--- config.mk ---
export PLATFORM = asap7
export DESIGN_NAME = serial_frame_arbiter
export DESIGN_NICKNAME = d
export VERILOG_FILES = /design/src/rtl/serial_frame_arbiter.sv
export SDC_FILE = /design/constraint.sdc
export NUM_CORES = 1
export LEC_CHECK = 0
export BUFFER_PORTS_ARGS = -buffer_cell BUFx3_ASAP7_75t_R
export CAP_MARGIN = 30
export CORE_AREA = 1.5 1.5 5.6 5.8
export CORNER = WC
export DETAILED_ROUTE_END_ITERATION = 16
export DIE_AREA = 0 0 7.1 7.3
export PLACE_DENSITY = 0.77
export SLEW_MARGIN = 25
export SYNTH_ARGS = -nofsm -noshare
export SYNTH_HDL_FRONTEND = slang
export SYNTH_SLANG_ARGS = --single-unit
--- constraint.sdc ---
# times in ps, capacitances in fF
create_clock -name clk_i -period 493 [get_ports clk_i]
set_clock_uncertainty 10 [all_clocks]
set_input_delay 98.6 -clock clk_i [delete_from_list [all_inputs] [get_ports clk_i]]
set_output_delay 98.6 -clock clk_i [all_outputs]
set_load 2 [all_outputs]
--- src/rtl/serial_frame_arbiter.sv ---
// Two-requester round-robin arbiter feeding one PISO shift register, MSB-first with a post-frame gap.
// Grant is combinational in IDLE (zero-cycle accept, first bit next cycle); requests wait while busy.
module serial_frame_arbiter #(
  parameter int WIDTH = 4,
  parameter int GAP   = 1
) (
  input  logic             clk_i,
  input  logic             clr_n_i,
  input  logic             req0_i,
  input  logic [WIDTH-1:0] data0_i,
  input  logic             req1_i,
  input  logic [WIDTH-1:0] data1_i,
  output logic             gnt0_o,
  output logic             gnt1_o,
  output logic             so_o,
  output logic             sv_o,
  output logic             done_o,
  output logic             busy_o
);

  localparam int BW = $clog2(WIDTH);
  localparam int GW = ($clog2(GAP + 1) > 1) ? $clog2(GAP + 1) : 1;
  localparam logic [BW-1:0] BIT_LAST = BW'(WIDTH - 1);
  localparam logic [GW-1:0] GAP_LAST = GW'((GAP > 0) ? GAP - 1 : 0);

  typedef enum logic [1:0] {
    S_IDLE  = 2'd0,
    S_SHIFT = 2'd1,
    S_GAP   = 2'd2
  } state_e;

  state_e           state_q, state_d;
  logic             ptr_q, ptr_d;
  logic [WIDTH-1:0] sreg_q, sreg_d;
  logic [BW-1:0]    bitcnt_q, bitcnt_d;
  logic [GW-1:0]    gapcnt_q, gapcnt_d;

  logic gnt0, gnt1, so, sv, done, busy;

  always_ff @(posedge clk_i or negedge clr_n_i) begin
    if (!clr_n_i) begin
      state_q  <= S_IDLE;
      ptr_q    <= 1'b0;
      sreg_q   <= '0;
      bitcnt_q <= '0;
      gapcnt_q <= '0;
    end else begin
      state_q  <= state_d;
      ptr_q    <= ptr_d;
      sreg_q   <= sreg_d;
      bitcnt_q <= bitcnt_d;
      gapcnt_q <= gapcnt_d;
    end
  end

  always_comb begin
    state_d  = state_q;
    ptr_d    = ptr_q;
    sreg_d   = sreg_q;
    bitcnt_d = bitcnt_q;
    gapcnt_d = gapcnt_q;
    gnt0     = 1'b0;
    gnt1     = 1'b0;
    so       = 1'b0;
    sv       = 1'b0;
    done     = 1'b0;
    busy     = 1'b0;

    case (state_q)
      S_IDLE: begin
        // Gating with clr_n keeps grants quiet while reset is held.
        if (clr_n_i) begin
          gnt0 = req0_i & (~req1_i | ~ptr_q);
          gnt1 = req1_i & (~req0_i |  ptr_q);
        end
        if (gnt0 || gnt1) begin
          sreg_d   = gnt0 ? data0_i : data1_i;
          bitcnt_d = '0;
          ptr_d    = gnt0;
          state_d  = S_SHIFT;
        end
      end

      S_SHIFT: begin
        so     = sreg_q[WIDTH-1];
        sv     = 1'b1;
        busy   = 1'b1;
        sreg_d = {sreg_q[WIDTH-2:0], 1'b0};
        if (bitcnt_q == BIT_LAST) begin
          done     = 1'b1;
          gapcnt_d = '0;
          state_d  = (GAP > 0) ? S_GAP : S_IDLE;
        end else begin
          bitcnt_d = bitcnt_q + 1'b1;
        end
      end

      S_GAP: begin
        busy = 1'b1;
        if (gapcnt_q == GAP_LAST) begin
          state_d = S_IDLE;
        end else begin
          gapcnt_d = gapcnt_q + 1'b1;
        end
      end

      default: begin
        state_d = S_IDLE;
      end
    endcase
  end

  assign gnt0_o = gnt0;
  assign gnt1_o = gnt1;
  assign so_o   = so;
  assign sv_o   = sv;
  assign done_o = done;
  assign busy_o = busy;

endmodule

# [After elaboration in Yosys (flattened, before gate mapping)]
# Cells that the tools add are included.
# W data, S select, Z words.
[totals] reg_bits=10 output_inout_bits=6 wordCells=55 inputBits=12
[classes] bitwise_logic=7 muxes=24 add_sub_neg=2 reduce_logical=10 eq_ne=7
[op_table] operator="$mux W1" count=13
[op_table] operator="$mux W2" count=5
[op_table] operator="$mux W4" count=2
[op_table] operator="$ne A2 B2 Y1 const B" count=4
[op_table] operator="$pmux W4 S2" count=1
[op_table] operator="$pmux W2 S3" count=1
[op_table] operator="$reduce_and A2 Y1" count=3
[op_table] operator="$reduce_and A3 Y1" count=2
[op_table] operator="$eq A2 B2 Y1 const B" count=2
[op_table] operator="$pmux W2 S2" count=1
[op_table] operator="$reduce_bool A2 Y1" count=2
[op_table] operator="$not A1 Y1" count=3
[op_table] operator="$add A2 B1 Y2 const B" count=1
[op_table] operator="$and A1 B1 Y1" count=2
[op_table] operator="$eq A2 B1 Y1 const B" count=1
[op_table] operator="$logic_not A2 Y1" count=1
[op_table] operator="$or A1 B1 Y1" count=2
[op_table] operator="$pmux W1 S2" count=1
[op_table] operator="$reduce_or A2 Y1" count=1
[op_table] operator="$add A1 B1 Y1 const B" count=1
[op_table] operator="$logic_or A1 B1 Y1" count=1

# [Depth between registers and ports, before layout]
[logic_depth] word_depth=8 depth_mapped=5

# [Worst setup path after synthesis]
# Ideal clock, no wire load.
[synth_path] path_type="register to output" from="register state_q[0]" to="output done_o" slack_ps=132.9 stages_incl_launch_ff=4 path_buffers=0 arrival_time_ps=251.5 path_cell_list="DFFASRHQNx1 > INVx1 > AND2x2 > AND3x1"
[synth_between] elab_chain_cells=2
[synth_rtl] item="start: declaration" line="32" text="state_e state_q, state_d;"
[synth_rtl] item="start signal: assignment" line="48" text="state_q <= state_d;"
[synth_rtl] item="$eq A2 B1 Y1" line="69" text="case (state_q)"
[synth_rtl] item="$mux W1" line="69"
[synth_rtl] item="end: declaration" line="17" text="output logic done_o,"
# Every way passes these cells.

# [Final worst setup path]
# Same ends and word-level chain as after synthesis.

==> impl_summary.log <==
[metrics] number of buffers created by CTS: 3
[metrics] Buf/Inv on CP: 2
[metrics] Die Area: 51.8 um^2
[metrics] Crit Reg-Reg Endpoint: bitcnt_q[0]
[metrics] global-route wire length before repair: 260 um
[metrics] power spent charging and discharging nets: 0.0000387 W
[metrics] H-tree levels: 1
[metrics] proportion of power drawn by flip-flops and latches: 38.0%
[metrics] antenna-violating nets left: 0
[metrics] ranking of synthesized cells by area: DFFASRHQNx1_ASAP7_75t_R (42%), AOI21x1_ASAP7_75t_R (8.5%), AO32x1_ASAP7_75t_R (5.7%)
[metrics] master of the slowest instance on the critical path: DFFASRHQNx1_ASAP7_75t_R
[metrics] number of cell rows: 15
[metrics] horizontal die dimension: 7.10 um
[metrics] total placed cells including tap cells: 110
[metrics] setup TNS: 0 ps
[metrics] worst hold-check slack: 25.8 ps
[metrics] setup repair after global routing missed its margin: false
[metrics] total via count after detailed routing: 617
[metrics] Switching Share: 38.3%
[metrics] share of async-settable or async-resettable flops after synthesis: 100%
[metrics] Detail Placement HPWL: 130 um
[metrics] clock tree from TritonCTS: done
[metrics] Synth area leader: DFFASRHQNx1_ASAP7_75t_R
[metrics] post-cts hold buffer count: 0
[metrics] maximum clock frequency: 2.18 GHz
[metrics] Final period util: 93.2%
[metrics] crit path setup slack, layout: 33.8 ps
[metrics] largest incremental delay on the critical path: 120 ps
[metrics] Leak Pwr: 101 nW
[metrics] GR Overflow Total: 0
[metrics] actual transition at the worst max-transition pin: 106 ps
[metrics] count of different cell masters after synthesis: 21
[metrics] share of power burned in the clock network: 11.8%
[metrics] standard cell core area: 16.4 um^2
[metrics] Critical Path RT: 384 ps
[metrics] commonest cells in the synthesized netlist: DFFASRHQNx1_ASAP7_75t_R (9), INVx1_ASAP7_75t_R (8), AOI21x1_ASAP7_75t_R (6)
[metrics] area fraction of the dominant cell type after synthesis: 41.6%
[metrics] pin count of the biggest net entering global routing: 14
[metrics] DRC viols: 0
[metrics] number of global-route vias before repair: 635
[metrics] PwrDens: 9330 nW/um^2
[metrics] fraction of final layout cells sized beyond drive strength 1: 38.1%
[metrics] Routed wire per std cell: 1.37 um
[metrics] die boundary height: 7.30 um
[metrics] worst rel slew slack: 66.9%
[metrics] post-placement cell area: 10.5 um^2
[metrics] warning count from the yosys run: 1
[metrics] path depth of the worst reg2reg path: 4
[metrics] part of the power in combinational logic: 50.2%
[metrics] cell area after layout: 10.8 um^2
[metrics] placer congestion estimate: 0.510
[metrics] Antenna Diode Count: 0
[metrics] library cell used as clock root buffer: BUFx2_ASAP7_75t_R
[metrics] minimum period implied by the final worst setup slack: 459 ps
[metrics] run status: complete, no violations
[metrics] Clock Latency Late Sink: 56 ps
[metrics] final setup fails: 0
[metrics] count of input and output buffers: 17
[metrics] library cell with the highest instance count after synthesis: DFFASRHQNx1_ASAP7_75t_R
[metrics] Synth Instances: 59
[metrics] number of pins exceeding their max-slew limit in the final report: 0
[metrics] WP data arrival: 351 ps
[metrics] CTS sink cnt: 9
[metrics] Worst R2R Setup Slack: 136 ps
[metrics] number of DRC violations after detailed-routing iteration 0: 13
[metrics] average cell area after synthesis: 0.139 um^2
[metrics] kind of launch point of the worst setup path: flop
[metrics] number of hold-slack violations in the final timing report: 0
[metrics] Post-Place Worst Slack: 90.8 ps
[metrics] Max clock buf depth: 2
[metrics] register area share after synthesis: 41.6%
[metrics] cell breakdown of the critical path: INVx1 > AND2x2 > AND3x1 > BUFx3
[metrics] effective utilization at floorplan: 50.0%
[metrics] I/O Pins: 18
[metrics] quantity of gates resized following cts: 0
[metrics] Max-cap violations: 0
[metrics] commonest register cell after synthesis: DFFASRHQNx1_ASAP7_75t_R
[metrics] Top Family by Delay on Critical Path: flip-flops
[metrics] worst supply voltage drop on vdd: 0.00295 V
[metrics] vias per inst: 5.41
[metrics] final-stage net count: 97
[metrics] #FFs+latches synth: 9
[metrics] Area growth, synth to finish: 32.0%
[metrics] number of optimization iterations in the first detailed-route pass: 2
[metrics] global-route total usage across every layer: 4.07%
[metrics] netlist area before placement: 8.21 um^2
[metrics] post-CTS setup buffer count: 0
[metrics] crit path kind: reg -> out
[metrics] Int Power: 0.0000623 W
[metrics] number of non-filler instances in the completed layout: 114
[metrics] Critical Path Fanout Max: 6
[metrics] Filler Cells Inserted: 101
[metrics] hold crit path type: in -> async
[metrics] start of the worst register-to-register path: state_q[1]
[metrics] Clock Pin Slew Worst Setup and Hold Paths: 26 ps
[metrics] routed wire length: 156 um
[metrics] kind of end point of the critical path: output pin
[cells by family (layout without fill, tap and decap cells)]
kind of cell	after synthesis	after routing	synth area share [%]
other	1	9	0.533
AND/OR/NAND/NOR	12	12	13.9
flip-flops	9	9	41.6
XOR/XNOR	1	1	1.95
buffers and inverters	12	29	8.88
AO/OA/AOI/OAI	24	24	33.2
[worst reg2reg max path, stage by stage, from the launching register on]
cell                     delay [ps]
DFFASRHQNx1_ASAP7_75t_R         128
AND2x4_ASAP7_75t_R               54
OA211x2_ASAP7_75t_R              76
AOI211x1_ASAP7_75t_R             29
AO21x1_ASAP7_75t_R               32
[power groups by stage]
stage	sequential (W)	combinational [W]	clock, W
6_report	0.0000384	0.0000507	0.0000120
5_1_grt	0.0000391	0.0000536	0.0000131
4_1_cts	0.0000382	0.0000514	0.0000121
3_5_place_dp	0.0000386	0.0000510	0
3_3_place_gp	0.0000384	0.0000505	0
2_1_floorplan	0.0000356	0.0000432	0
[final cells by class]
type / count / area (um^2) / area share [%]
Inverter: 8 / 0.350 / 3.23
Sequential cell: 9 / 3.41 / 31.5
Tap cell: 30 / 0.875 / 8.08
Clock buffer: 4 / 0.292 / 2.69
Timing Repair Buffer: 17 / 1.49 / 13.7
Multi-Input combinational cell: 37 / 4.02 / 37.1
Tie cell: 9 / 0.394 / 3.63
[worst max-delay path by stage]
stage,from,to,slack [ps],cells past startpoint
floorplan,state_q[0],done_o,133,3
global placement,clr_n_i,gnt0_o,94,6
detailed placement,clr_n_i,gnt0_o,91,6
CTS,state_q[0],done_o,31,4
global route,state_q[0],done_o,17,4
finish,state_q[0],done_o,34,4
[per-layer routing]
layer  GRT usage, %  wire length, um
M2             7.38               55
M3             7.76               75
M4             3.08               16
M5             1.87                9
M6                0                0
M7                0                0
[per-stage QoR]
stage	util (%)	power, W
detailed placement	64.3	0.0000896
global route	66.0	0.000106
global placement	64.3	0.0000889
floorplan	-	0.0000788
finish	66.0	0.000101
CTS	66.0	0.000102
[cells in the final DEF (no fill, tap or decap), drive strengths merged]
master,synthesis,final
INV,8,8
AND2,3,3
AO32,4,4
OA21,1,1
AND3,3,3
AOI211,1,1
OR2,2,2
OA211,4,4
AND4,1,1
AO21,4,4
TIEHI,1,9
NAND2,2,2
OAI21,4,4
DFFASRHQN,9,9
AOI21,6,6
BUF,4,21
XOR2,1,1
OR4,1,1
[registers in the layout, indices dropped and copies added, names as in the netlist]
register  count
state_q       2
bitcnt_q      2
sreg_q        4
ptr_q         1
(Power assumes the default switching activity.)
